--- src/rtl/ocp_burst_wr_master.sv ---
// OCP-style burst-write initiator: latches base address and length on start, then
// streams upstream words to the slave as incrementing write requests.
module ocp_burst_wr_master #(
   parameter int unsigned AddrWidth = 8,
   parameter int unsigned DataWidth = 8,
   parameter int unsigned LenWidth  = 4
) (
   input  logic                 clk,
   input  logic                 rst,
   input  logic                 start,
   input  logic [AddrWidth-1:0] addr_in,
   input  logic [LenWidth-1:0]  len_in,
   input  logic [DataWidth-1:0] wr_data,
   input  logic                 wr_valid,
   output logic                 wr_ready,
   output logic [2:0]           MCmd,
   output logic [AddrWidth-1:0] MAddr,
   output logic [DataWidth-1:0] MData,
   output logic [LenWidth:0]    MBurstLength,
   output logic                 MReqLast,
   input  logic                 SCmdAccept,
   output logic                 busy,
   output logic                 done
);

   localparam int unsigned BlWidth = LenWidth + 1;
   localparam logic [2:0]  CmdIdle = 3'b000;
   localparam logic [2:0]  CmdWr   = 3'b001;

   typedef enum logic [1:0] {
      S_IDLE  = 2'd0,
      S_FETCH = 2'd1,
      S_SEND  = 2'd2
   } state_t;

   state_t                r_state,     w_state_nxt;
   logic [2:0]            r_cmd,       w_cmd_nxt;
   logic [AddrWidth-1:0]  r_maddr,     w_maddr_nxt;
   logic [DataWidth-1:0]  r_mdata,     w_mdata_nxt;
   logic [BlWidth-1:0]    r_blen,      w_blen_nxt;
   logic                  r_last,      w_last_nxt;
   logic                  r_busy,      w_busy_nxt;
   logic                  r_done,      w_done_nxt;
   logic [AddrWidth-1:0]  r_cur_addr,  w_cur_addr_nxt;
   logic [LenWidth-1:0]   r_remaining, w_remaining_nxt;
   logic                  w_ready;
   logic [AddrWidth-1:0]  w_addr_inc;
   logic [LenWidth-1:0]   w_rem_dec;

   assign w_addr_inc = r_cur_addr + AddrWidth'(1);
   assign w_rem_dec  = r_remaining - LenWidth'(1);

   // State and registered request outputs
   always_ff @(posedge clk) begin
      if (rst) begin
         r_state     <= S_IDLE;
         r_cmd       <= CmdIdle;
         r_maddr     <= '0;
         r_mdata     <= '0;
         r_blen      <= '0;
         r_last      <= 1'b0;
         r_busy      <= 1'b0;
         r_done      <= 1'b0;
         r_cur_addr  <= '0;
         r_remaining <= '0;
      end else begin
         r_state     <= w_state_nxt;
         r_cmd       <= w_cmd_nxt;
         r_maddr     <= w_maddr_nxt;
         r_mdata     <= w_mdata_nxt;
         r_blen      <= w_blen_nxt;
         r_last      <= w_last_nxt;
         r_busy      <= w_busy_nxt;
         r_done      <= w_done_nxt;
         r_cur_addr  <= w_cur_addr_nxt;
         r_remaining <= w_remaining_nxt;
      end
   end

   // Next-state and next-output decode
   always_comb begin
      w_state_nxt     = r_state;
      w_cmd_nxt       = r_cmd;
      w_maddr_nxt     = r_maddr;
      w_mdata_nxt     = r_mdata;
      w_blen_nxt      = r_blen;
      w_last_nxt      = r_last;
      w_busy_nxt      = r_busy;
      w_done_nxt      = 1'b0;
      w_cur_addr_nxt  = r_cur_addr;
      w_remaining_nxt = r_remaining;
      w_ready         = 1'b0;

      case (r_state)
         S_IDLE: begin
            w_cmd_nxt = CmdIdle;
            if (start) begin
               w_cur_addr_nxt  = addr_in;
               w_remaining_nxt = len_in;
               w_blen_nxt      = BlWidth'(len_in) + BlWidth'(1);
               w_busy_nxt      = 1'b1;
               w_state_nxt     = S_FETCH;
            end
         end

         S_FETCH: begin
            w_ready   = 1'b1;
            w_cmd_nxt = CmdIdle;
            if (wr_valid) begin
               w_mdata_nxt = wr_data;
               w_maddr_nxt = r_cur_addr;
               w_cmd_nxt   = CmdWr;
               w_last_nxt  = (r_remaining == '0);
               w_state_nxt = S_SEND;
            end
         end

         S_SEND: begin
            if (SCmdAccept) begin
               if (r_remaining != '0) begin
                  // Accepted a non-final word: advance and optionally chain the next one
                  w_ready         = 1'b1;
                  w_cur_addr_nxt  = w_addr_inc;
                  w_remaining_nxt = w_rem_dec;
                  if (wr_valid) begin
                     w_mdata_nxt = wr_data;
                     w_maddr_nxt = w_addr_inc;
                     w_cmd_nxt   = CmdWr;
                     w_last_nxt  = (w_rem_dec == '0);
                  end else begin
                     w_cmd_nxt   = CmdIdle;
                     w_state_nxt = S_FETCH;
                  end
               end else begin
                  w_cmd_nxt   = CmdIdle;
                  w_last_nxt  = 1'b0;
                  w_busy_nxt  = 1'b0;
                  w_done_nxt  = 1'b1;
                  w_state_nxt = S_IDLE;
               end
            end
         end

         default: begin
            w_state_nxt = S_IDLE;
            w_cmd_nxt   = CmdIdle;
         end
      endcase
   end

   assign wr_ready     = w_ready;
   assign MCmd         = r_cmd;
   assign MAddr        = r_maddr;
   assign MData        = r_mdata;
   assign MBurstLength = r_blen;
   assign MReqLast     = r_last;
   assign busy         = r_busy;
   assign done         = r_done;

endmodule

--- config.mk ---
export PLATFORM = ihp-sg13g2
export DESIGN_NAME = ocp_burst_wr_master
export DESIGN_NICKNAME = d
export VERILOG_FILES = /design/src/rtl/ocp_burst_wr_master.sv
export SDC_FILE = /design/constraint.sdc
export NUM_CORES = 1
export LEC_CHECK = 0
export BUFFER_PORTS_ARGS = -buffer_cell sg13g2_buf_4
export CAP_MARGIN = 30
export CORE_ASPECT_RATIO = 0.7
export CORE_MARGIN = 20
export CORE_UTILIZATION = 50
export DETAILED_ROUTE_END_ITERATION = 8
export PLACE_DENSITY = 0.79
export SETUP_SLACK_MARGIN = 0.3
export SYNTH_ARGS = -nofsm -noshare
export SYNTH_HDL_FRONTEND = slang
export SYNTH_SLANG_ARGS = --single-unit
--- constraint.sdc ---
create_clock -name clk -period 2.74 [get_ports clk]
set_input_delay 0.274 -clock clk [delete_from_list [all_inputs] [get_ports clk]]
set_output_delay 0.274 -clock clk [all_outputs]
set_load 0.01 [all_outputs]
--- ihp-sg13g2_excerpts/config.mk ---
# Excerpt of ihp-sg13g2/config.mk
# A value set with ?= is a default, which the design's own settings replace.
export DONT_USE_CELLS += \
sg13g2_lgcp_1 \
sg13g2_sighold \
sg13g2_slgcp_1 \
sg13g2_dfrbp_2
export IO_PLACER_V ?= Metal2
export IO_PLACER_H ?= Metal3
export MIN_ROUTING_LAYER    ?= Metal2
export MAX_ROUTING_LAYER    ?= Metal5
--- ihp-sg13g2_excerpts/tech.lef ---
# Excerpt of ihp-sg13g2/lef/sg13g2_tech.lef
LAYER Metal1
  TYPE ROUTING ;
  DIRECTION HORIZONTAL ;
  PITCH 0.42 ;
  WIDTH 0.16 ;
END Metal1
LAYER Metal2
  TYPE ROUTING ;
  DIRECTION VERTICAL ;
  PITCH 0.48 ;
  WIDTH 0.20 ;
END Metal2
LAYER Metal3
  TYPE ROUTING ;
  DIRECTION HORIZONTAL ;
  PITCH 0.42 ;
  WIDTH 0.20 ;
END Metal3
LAYER Metal4
  TYPE ROUTING ;
  DIRECTION VERTICAL ;
  PITCH 0.48 ;
  WIDTH 0.20 ;
END Metal4
LAYER Metal5
  TYPE ROUTING ;
  DIRECTION HORIZONTAL ;
  PITCH 0.42 ;
  WIDTH 0.20 ;
END Metal5
# Excerpt of ihp-sg13g2/lef/sg13g2_stdcell.lef
SITE CoreSite
  CLASS CORE ;
  SIZE 0.48 BY 3.78 ;
END CoreSite
--- ihp-sg13g2_excerpts/setRC.tcl ---
# Excerpt of ihp-sg13g2/setRC.tcl
# kohm/um and pF/um, for estimates until the routed wires are extracted.
set_layer_rc -layer Metal2 -resistance 2.53519E-03 -capacitance 1.69121E-04
set_layer_rc -layer Metal3 -resistance 1.54329E-03 -capacitance 1.82832E-04
set_layer_rc -layer Metal4 -resistance 6.31424E-04 -capacitance 1.66454E-04
set_layer_rc -layer Metal5 -resistance 6.84051E-04 -capacitance 8.57431E-05
set_wire_rc -signal -resistance 2.07259E-03 -capacitance 1.73072E-04
set_wire_rc -clock -resistance 2.48603E-03 -capacitance 1.44812E-04
--- ihp-sg13g2_excerpts/cells.lib ---
/* Parts of the Liberty data used for synthesis and timing (excerpt, values as in the source). It
   holds, for a selection of cell families, the type with the most instances after synthesis of run
   1. It also covers part of the worst setup path after layout of run 1. Some of that path's arcs
   have their delay table, with only the index points near the path's slews and loads. Where several
   tables fit an arc's edges, the slowest sets its delay; tables that set no delay on this path are
   left out. Everything else is left out. */
/* ihp-sg13g2/lib/sg13g2_stdcell_typ_1p20V_25C.lib */
library (sg13g2_stdcell_typ_1p20V_25C) {
  delay_model : table_lookup;
  capacitive_load_unit (1,pf);
  leakage_power_unit : "1pW";
  time_unit : "1ns";
  voltage_unit : "1V";
  nom_temperature : 25;
  nom_voltage : 1.2;
  operating_conditions (sg13g2_stdcell_typ_1p20V_25C) {
    process : 1;
    temperature : 25;
    voltage : 1.2;
  }
  lu_table_template (TIMING_DELAY_7x7ds1) {
    variable_1 : input_net_transition;
    variable_2 : total_output_net_capacitance;
  }
  cell (sg13g2_a21oi_1) {
    area : 9.072;
    cell_leakage_power : 114.477;
    pin (Y) {
      direction : "output";
      function : "!((A1*A2)+B1)";
      timing () {
        related_pin : "B1";
        timing_sense : negative_unate;
        timing_type : combinational;
        when : "(A1 * !A2)";
        cell_fall (TIMING_DELAY_7x7ds1) {
          index_1 ("0.0186, 0.0966, 0.174");
          index_2 ("0.001, 0.0234");
          values ( \
            "0.0222611, 0.0743531", \
            "0.0440485, 0.120523", \
            "0.0556424, 0.155019" \
          );
        }
      }
    }
    pin (A1) {
      direction : "input";
      capacitance : 0.00301392;
    }
    pin (A2) {
      direction : "input";
      capacitance : 0.00304949;
    }
    pin (B1) {
      direction : "input";
      capacitance : 0.00287829;
    }
  }
  cell (sg13g2_and2_1) {
    area : 9.072;
    pin (X) {
      direction : "output";
      function : "(A*B)";
      timing () {
        related_pin : "B";
        timing_sense : positive_unate;
        timing_type : combinational;
        cell_fall (TIMING_DELAY_7x7ds1) {
          index_1 ("0.0966, 0.174, 0.3294");
          index_2 ("0.0234, 0.039");
          values ( \
            "0.155017, 0.190214", \
            "0.179861, 0.215178", \
            "0.216689, 0.252002" \
          );
        }
      }
    }
    pin (A) {
      direction : "input";
      capacitance : 0.00254256;
    }
    pin (B) {
      direction : "input";
      capacitance : 0.00253612;
    }
  }
  cell (sg13g2_buf_1) {
    area : 7.2576;
    pin (X) {
      direction : "output";
      function : "A";
      timing () {
        related_pin : "A";
        timing_sense : positive_unate;
        timing_type : combinational;
        cell_fall (TIMING_DELAY_7x7ds1) {
          index_1 ("0.0966, 0.174, 0.3294");
          index_2 ("0.0234, 0.039");
          values ( \
            "0.142136, 0.177085", \
            "0.163464, 0.198522", \
            "0.194589, 0.229552" \
          );
        }
      }
    }
    pin (A) {
      direction : "input";
      capacitance : 0.00226339;
    }
  }
  cell (sg13g2_dfrbpq_1) {
    area : 48.9888;
    cell_leakage_power : 510.516;
    pin (Q) {
      direction : "output";
      function : "IQ";
      timing () {
        related_pin : "CLK";
        timing_sense : non_unate;
        timing_type : rising_edge;
        cell_fall (TIMING_DELAY_7x7ds1) {
          index_1 ("0.0186, 0.0966");
          index_2 ("0.001, 0.0234, 0.039");
          values ( \
            "0.154285, 0.209118, 0.243731", \
            "0.191894, 0.246853, 0.281603" \
          );
        }
      }
    }
    pin (CLK) {
      direction : "input";
      capacitance : 0.00276968;
    }
    pin (D) {
      direction : "input";
      capacitance : 0.00141962;
    }
    pin (RESET_B) {
      direction : "input";
      capacitance : 0.00508666;
    }
    ff (IQ,IQN) {
      clear : "RESET_B'";
      clocked_on : "CLK";
      next_state : "D";
    }
  }
  cell (sg13g2_nand2_1) {
    area : 7.2576;
    cell_leakage_power : 81.2456;
    pin (Y) {
      direction : "output";
      function : "!(A*B)";
    }
    pin (A) {
      direction : "input";
      capacitance : 0.00288593;
    }
    pin (B) {
      direction : "input";
      capacitance : 0.00297812;
    }
  }
  cell (sg13g2_nor2_1) {
    area : 7.2576;
    cell_leakage_power : 82.9235;
    pin (Y) {
      direction : "output";
      function : "!(A+B)";
    }
    pin (A) {
      direction : "input";
      capacitance : 0.00304068;
    }
    pin (B) {
      direction : "input";
      capacitance : 0.00291906;
    }
  }
  cell (sg13g2_nor4_2) {
    area : 21.7728;
    pin (Y) {
      direction : "output";
      function : "!(A+B+C+D)";
      timing () {
        related_pin : "A";
        timing_sense : negative_unate;
        timing_type : combinational;
        cell_rise (TIMING_DELAY_7x7ds1) {
          index_1 ("0.0966, 0.174");
          index_2 ("0.001, 0.0468");
          values ( \
            "0.13666, 0.41212", \
            "0.153314, 0.431654" \
          );
        }
      }
    }
    pin (A) {
      direction : "input";
      capacitance : 0.00575888;
    }
    pin (B) {
      direction : "input";
      capacitance : 0.00571716;
    }
    pin (C) {
      direction : "input";
      capacitance : 0.00567206;
    }
    pin (D) {
      direction : "input";
      capacitance : 0.00553397;
    }
  }
  cell (sg13g2_o21ai_1) {
    area : 9.072;
    cell_leakage_power : 126.64;
    pin (Y) {
      direction : "output";
      function : "!((A1+A2)*B1)";
      timing () {
        related_pin : "A1";
        timing_sense : negative_unate;
        timing_type : combinational;
        cell_fall (TIMING_DELAY_7x7ds1) {
          index_1 ("0.0966, 0.174, 0.3294");
          index_2 ("0.001, 0.0234, 0.039");
          values ( \
            "0.0732122, 0.176555, 0.241735", \
            "0.089886, 0.206298, 0.274053", \
            "0.11147, 0.254549, 0.329951" \
          );
        }
      }
    }
    pin (A1) {
      direction : "input";
      capacitance : 0.00337155;
    }
    pin (A2) {
      direction : "input";
      capacitance : 0.0033406;
    }
    pin (B1) {
      direction : "input";
      capacitance : 0.00320963;
    }
  }
}
# Use of the excerpt's cells after synthesis of run 1
# synth_cell_usage
cell,count,area_um2
dfrbpq_1,39,1910.6
a21oi_1,32,290.3
nand2_1,32,232.2
nor2_1,27,196.0
o21ai_1,22,199.6
buf_1,10,72.6
and2_1,6,54.4
nor4_2,1,21.8
types not in the excerpt (26),77,901.6
total,246,3879.0

# Slew, load and delay along the final worst setup path of run 1
# With extracted wires. A load is pins plus wire; the timer also models wire resistance, so a delay can differ from the table's value at that load.
# layout_launch
path_type,reg2reg
launch_clk_at_ns,0.2205
# layout_arcs
cell,pins,edges,wire_delay_in_ns,in_slew_ns,fanout,load_cap_pF,cell_delay_ns
dfrbpq_1,CLK->Q,rise->fall,0.0000,0.0399,7,0.0343,0.2433
nor4_2,A->Y,fall->rise,0.0006,0.1104,5,0.0267,0.2943
o21ai_1,A1->Y,rise->fall,0.0004,0.2737,3,0.0114,0.1658
and2_1,B->X,fall->fall,0.0001,0.1112,7,0.0322,0.1793
buf_1,A->X,fall->fall,0.0005,0.1063,8,0.0370,0.1748
buf_1,A->X,fall->fall,0.0007,0.1200,8,0.0328,0.1693
o21ai_1,A2->Y,fall->rise,0.0002,0.1075,1,0.0040,0.1128
a21oi_1,B1->Y,rise->fall,0.0000,0.0864,1,0.0018,0.0439
# layout_path_end
arrival_ns,1.6066
required_ns,2.8398
setup_slack_ns,1.2332

==> impl_metrics.env, run 1 <==
export IMPL_numCtsBuffers=9
export IMPL_grt_max_degree=9
export IMPL_p_per_area_mw_per_mm2=252
export IMPL_cts_root_buf="buf_4"
export IMPL_gr_total_overflow=0
export IMPL_track_usage_pct=6.55
export IMPL_pwr_share_clk_pct=19.6
export IMPL_drtPass1Iterations=4
export IMPL_layout_min_cycle_time_ns=1.51
export IMPL_cp_max_fo=8
export IMPL_post_drt_wl_per_cell_um=21.4
export IMPL_worstPathCellList="nor4_2 -> o21ai_1 -> and2_1 -> buf_1 -> buf_1 -> o21ai_1 -> a21oi_1"
export IMPL_wl_mm=7.35
export IMPL_worstSetupEndpointType="flip-flop"
export IMPL_clock_path_buffers=2
export IMPL_synth_warnings=1
export IMPL_rsz0062_at_grt="false"
export IMPL_h_tree_depth=3
export IMPL_layout_nets=369
export IMPL_post_synth_top_count_cell="dfrbpq_1"
export IMPL_syn_area_per_cell_um2=15.8
export IMPL_power_frac_seq_pct=67.5
export IMPL_ys_flop_type="dfrbpq_1"
export IMPL_clk_latency_ns=0.22
export IMPL_maxSlewViolCount=0
export IMPL_skew_ns=0.00477
export IMPL_worstPathArrival_ns=1.61
export IMPL_cts_tree="built"
export IMPL_min_path_type="in2reg"
export IMPL_ys_seq_elements=39
export IMPL_p_sw_share_pct=18.1
export IMPL_yosysSeqAreaShare_pct=49.3
export IMPL_synthTopCellsByCount="39 x dfrbpq_1, 32 x a21oi_1, 32 x nand2_1"
export IMPL_drtIter0Drc=67
export IMPL_grt_pass1_vias=1936
export IMPL_drive_gt1_share_pct=19.0
export IMPL_ys_types=34
export IMPL_synth_area_top_cells="dfrbpq_1 49%, a21oi_1 7.5%, nand2_1 6.0%"
export IMPL_fin_setup_tns_ns=0
export IMPL_fp_dieW_um=145
export IMPL_io_buffers=50
export IMPL_start_util_pct=54.5
export IMPL_cts_setup_buffers=0
export IMPL_irDropWorstVdd_mv=4.72
export IMPL_cts_hold_buf=0
export IMPL_status="finished clean"
export IMPL_max_stage_delay_ns=0.29
export IMPL_ant_nets=0
export IMPL_n_antenna_cell=0
export IMPL_drcViolationCount=0
export IMPL_internal_power_mw=1.01
export IMPL_vias_per_cell=5.40
export IMPL_fin_util_pct=69.1
export IMPL_postPlaceCellArea_mm2=0.00478
export IMPL_p_leak_nw=163
export IMPL_cp_required_ns=2.84
export IMPL_pwr_share_comb_pct=12.9
export IMPL_taps=0
export IMPL_area_growth_pct=26.8
export IMPL_core_area_mm2=0.00712
export IMPL_gp_congestion=0.540
export IMPL_p_sw_mw=0.224
export IMPL_start_kind="flip-flop"
export IMPL_antenna_found_initial=0
export IMPL_period_share_pct=55.0
export IMPL_clock_sinks=39
export IMPL_path_class="reg2reg"
export IMPL_crit_path_top_delay_cell="nor4_2"
export IMPL_clock_fmax_mhz=664
export IMPL_die_area_mm2=0.0165
export IMPL_num_vias=1851
export IMPL_netlist_area_leader_share_pct=49.3
export IMPL_syn_inst=246
export IMPL_drv_fanout=0
export IMPL_hold_violations=0
export IMPL_cts_clk_slew_worst_paths_ns=0.04
export IMPL_synth_top_area_cell="dfrbpq_1"
export IMPL_rows=18
export IMPL_maxSlewHeadroom_pct=88.2
export IMPL_cap_violations=0
export IMPL_placedCellCount=333
export IMPL_worstMarginPinSlew_ns=0.297
export IMPL_die_h_um=114
export IMPL_pin_count=53
export IMPL_n_fill_cell=365
export IMPL_dpl_hpwl_mm=6.01
export IMPL_finalSetupViolCount=0
export IMPL_grt_pass1_wl_mm=12.1
export IMPL_synth_area_mm2=0.00388
export IMPL_stdcell_count=343
export IMPL_postCtsResizedCells=0
export IMPL_power_mw=1.24
export IMPL_post_route_cell_area_mm2=0.00492
worst max-delay path, delay by kind of cell, from the launching register on:
kind | cells | cell delay (ns)
AND/OR/NAND/NOR | 2 | 0.47
buffers and inverters | 2 | 0.34
flip-flops | 1 | 0.24
AO/OA/AOI/OAI | 3 | 0.32
per-stage QoR:
| stage | setup slack (ns) | hold WS (ns) |
|---|---|---|
| final | 1.23 | 0.206 |
| after global routing | 1.09 | 0.183 |
| after CTS | 1.21 | 0.194 |
| after detailed placement | 1.16 | 0.294 |
| after global placement | 1.23 | 0.290 |
| after floorplan | 1.62 | 0.290 |
placed cells by master (no fill, tap or decap), types with 2 or more instances in the layout:
master	synthesis	routed
nand2_2	2	2
nand3_1	4	4
mux2_1	3	3
nor4_1	2	2
xor2_1	2	2
buf_4	0	59
xnor2_1	8	8
nand3b_1	3	3
a221oi_1	4	4
nor3_1	10	10
nor2_1	27	27
or2_1	4	4
nand2_1	32	32
tielo	1	2
a21oi_1	32	32
nand2b_1	5	5
buf_1	10	14
dfrbpq_1	39	39
o21ai_1	22	22
inv_1	9	10
tiehi	1	39
nor2b_1	2	2
a22oi_1	4	4
and2_1	6	6
final cells by class:
class | count | area (µm²) | area share [%]
repair buffers | 64 | 827 | 16.8
flip-flops and latches | 39 | 1910 | 38.8
clock inverters | 1 | 5.44 | 0.111
multi-input cells | 180 | 1700 | 34.5
tie cells | 41 | 298 | 6.05
inverters | 9 | 49.0 | 0.996
clock buffers | 9 | 131 | 2.66
cells by family (layout without fill, tap and decap cells):
| logic type | count (synthesis) | after routing | share of synthesized area, % |
|---|---|---|---|
| compound gates | 64 | 64 | 15.9 |
| xor+xnor | 10 | 10 | 3.74 |
| buf+inv | 25 | 83 | 6.60 |
| flops | 39 | 39 | 49.3 |
| mux | 3 | 3 | 1.40 |
| other cells | 2 | 41 | 0.374 |
| simple gates | 103 | 103 | 22.7 |
registers in the layout, indices dropped and copies added, names as in the netlist, 2 cells and up:
| signal | cells |
|---|---|
| r_cur_addr | 8 |
| r_state | 2 |
| MAddr | 8 |
| MBurstLength | 5 |
| r_remaining | 4 |
| MData | 8 |
power by group through the flow:
stage	registers [mW]	clock network (mW)	logic, mW
finish	0.836	0.243	0.159
CTS	0.836	0.250	0.159
global placement	0.843	0	0.156
floorplan	0.844	0	0.0959
global route	0.838	0.272	0.177
detailed placement	0.844	0	0.158
routing by layer:
metal / track usage, % / vias to the layer above / routed length, µm
Metal2: 15.4 / 813 / 3550
Metal3: 11.3 / 21 / 3710
Metal4: 0 / 0 / 94
Metal5: 0 / - / 0
Metal1: - / 1017 / -
worst paths after layout:
path | start | to | slack [ns] | cells after the start
hold / removal | rst | MBurstLength[3] | 0.21 | 2
hold reg to reg | MAddr[2] | MAddr[2] | 0.30 | 2
setup reg to reg | r_remaining[0] | MAddr[4] | 1.23 | 7
setup / recovery | r_remaining[0] | MAddr[4] | 1.23 | 7
(Power assumes the default switching activity.)
==> inputs of run 2 (changes only) <==
==> constraint.sdc (replaced) <==
create_clock -name clk -period 1.6 [get_ports clk]
set_input_delay 0.16 -clock clk [delete_from_list [all_inputs] [get_ports clk]]
set_output_delay 0.16 -clock clk [all_outputs]
set_load 0.01 [all_outputs]
==> impl_metrics.env, run 2 (synthesis results as in run 1) <==
export IMPL_grt_pass1_vias=2038
export IMPL_power_mw=2.15
export IMPL_numCtsBuffers=9
export IMPL_die_h_um=114
export IMPL_cts_clk_slew_worst_paths_ns=0.04
export IMPL_fp_dieW_um=145
export IMPL_placedCellCount=340
export IMPL_clk_latency_ns=0.23
export IMPL_cp_endpoint="MAddr[2]"
export IMPL_cp_max_fo=8
export IMPL_maxSlewHeadroom_pct=89.5
export IMPL_r2r_end="MAddr[2]"
export IMPL_fin_hold_ws_ns=0.0837
export IMPL_drive_gt1_share_pct=20.6
export IMPL_io_buffers=50
export IMPL_critPathLaunch="r_state[1]"
export IMPL_drtIter0Drc=96
export IMPL_worstPathArrival_ns=1.35
export IMPL_power_frac_seq_pct=66.8
export IMPL_drtPass1Iterations=4
export IMPL_p_leak_nw=161
export IMPL_irDropWorstVdd_mv=3.75
export IMPL_ant_nets=0
export IMPL_layout_min_cycle_time_ns=1.24
export IMPL_core_area_mm2=0.00712
export IMPL_path_class="reg2reg"
export IMPL_status="finished clean"
export IMPL_vias_per_cell=5.52
export IMPL_skew_ns=0.00508
export IMPL_reg2reg_setup_slack_ns=0.36
export IMPL_internal_power_mw=1.75
export IMPL_rows=18
export IMPL_taps=0
export IMPL_drv_fanout=0
export IMPL_p_sw_mw=0.400
export IMPL_fin_setup_tns_ns=0
export IMPL_cap_violations=0
export IMPL_layout_nets=381
export IMPL_clock_sinks=39
export IMPL_p_sw_share_pct=18.6
export IMPL_grt_max_degree=9
export IMPL_drcViolationCount=0
export IMPL_num_vias=1961
export IMPL_finalSetupViolCount=0
export IMPL_antenna_found_initial=0
export IMPL_cts_tree="built"
export IMPL_min_path_type="in2reg"
export IMPL_gr_total_overflow=0
export IMPL_clock_fmax_mhz=804
export IMPL_worstMarginPinSlew_ns=0.263
export IMPL_die_area_mm2=0.0165
export IMPL_maxSlewViolCount=0
export IMPL_final_cell_mix="60 x buf_4, 39 x tiehi, 37 x dfrbpq_1, 32 x a21oi_1, 31 x nand2_1"
export IMPL_wl_metal3_mm=3.98
export IMPL_cts_root_buf="buf_4"
export IMPL_pin_count=53
export IMPL_n_antenna_cell=0
export IMPL_fin_util_pct=70.7
export IMPL_pwr_share_clk_pct=19.8
export IMPL_p_per_area_mw_per_mm2=426
export IMPL_h_tree_depth=3
export IMPL_area_growth_pct=29.8
export IMPL_r2r_start="r_state[1]"
export IMPL_clock_path_buffers=2
export IMPL_stdcell_count=355
export IMPL_dpl_hpwl_mm=6.28
export IMPL_cp_required_ns=1.70
export IMPL_hold_violations=0
export IMPL_metal4_length_um=151
export IMPL_metal2_length_mm=3.71
export IMPL_start_kind="flip-flop"
export IMPL_final_common_cell="buf_4"
export IMPL_gp_congestion=0.542
export IMPL_r2r_cells=6
export IMPL_pwr_share_comb_pct=13.4
export IMPL_worstSetupEndpointType="flip-flop"
export IMPL_rsz0062_at_grt="false"
export IMPL_start_util_pct=54.5
export IMPL_period_share_pct=77.7
export IMPL_track_usage_pct=6.95
export IMPL_wl_mm=7.84
export IMPL_grt_pass1_wl_mm=12.6
export IMPL_post_drt_wl_per_cell_um=22.1
## run 2: changes by cell type in the layout (fill, tap and decap cells not counted), sizes merged
cell  before  now
buf       73   85
## run 2: worst min path at each step
stage	from	endpoint	cells past startpoint
6_report	rst	MBurstLength[2]	2
5_1_grt	rst	MBurstLength[3]	2
4_1_cts	rst	MBurstLength[2]	2
3_5_place_dp	MData[2]	MData[2]	2
3_3_place_gp	MData[0]	MData[0]	2
2_1_floorplan	SCmdAccept	done	2
## run 2: area by class of cell
cell class	instances	area, µm²
fill	343	2080
sequential	39	1910
multi-input combinational	180	1710
timing repair buffer	76	924
tie	41	298
clock buffer	9	131
inverter	9	49.0
clock inverter	1	5.44
## run 2: worst max-delay path, stage by stage, from the launching register on
cell,delay (ns)
dfrbpq_2,0.23
nand3b_1,0.18
o21ai_1,0.22
and2_2,0.19
buf_1,0.13
o21ai_1,0.08
a21oi_1,0.08
## run 2: repair_timing
action                     in CTS  in global routing
gates cloned                    0                  0
gates resized for setup         2                  7
pin swaps                       2                  3
setup buffers                   1                  4
hold buffers                    0                  0
setup endpoints to repair      11                 21
## run 2: stage by stage
step / instance area (µm²) / setup WS (ns)
global placement: 4830 / 0.295
floorplan: 4160 / 0.486
CTS: 4980 / 0.301
finish: 5030 / 0.356
detailed placement: 4830 / 0.263
global route: 5030 / 0.294
## run 2: layer usage
| metal | track usage, % | share of wire, % | vias to the layer above |
|---|---|---|---|
| Metal1 | - | - | 1047 |
| Metal2 | 15.8 | 47 | 882 |
| Metal3 | 12.4 | 51 | 32 |
| Metal4 | 0 | 1.9 | 0 |
| Metal5 | 0 | 0 | - |
## run 2: power groups by stage
stage / Combinational, mW / Sequential [mW] / Clock, mW
after floorplan: 0.164 / 1.44 / 0
after global placement: 0.269 / 1.45 / 0
after detailed placement: 0.275 / 1.45 / 0
after CTS: 0.279 / 1.43 / 0.436
after global routing: 0.319 / 1.44 / 0.466
final: 0.287 / 1.43 / 0.425
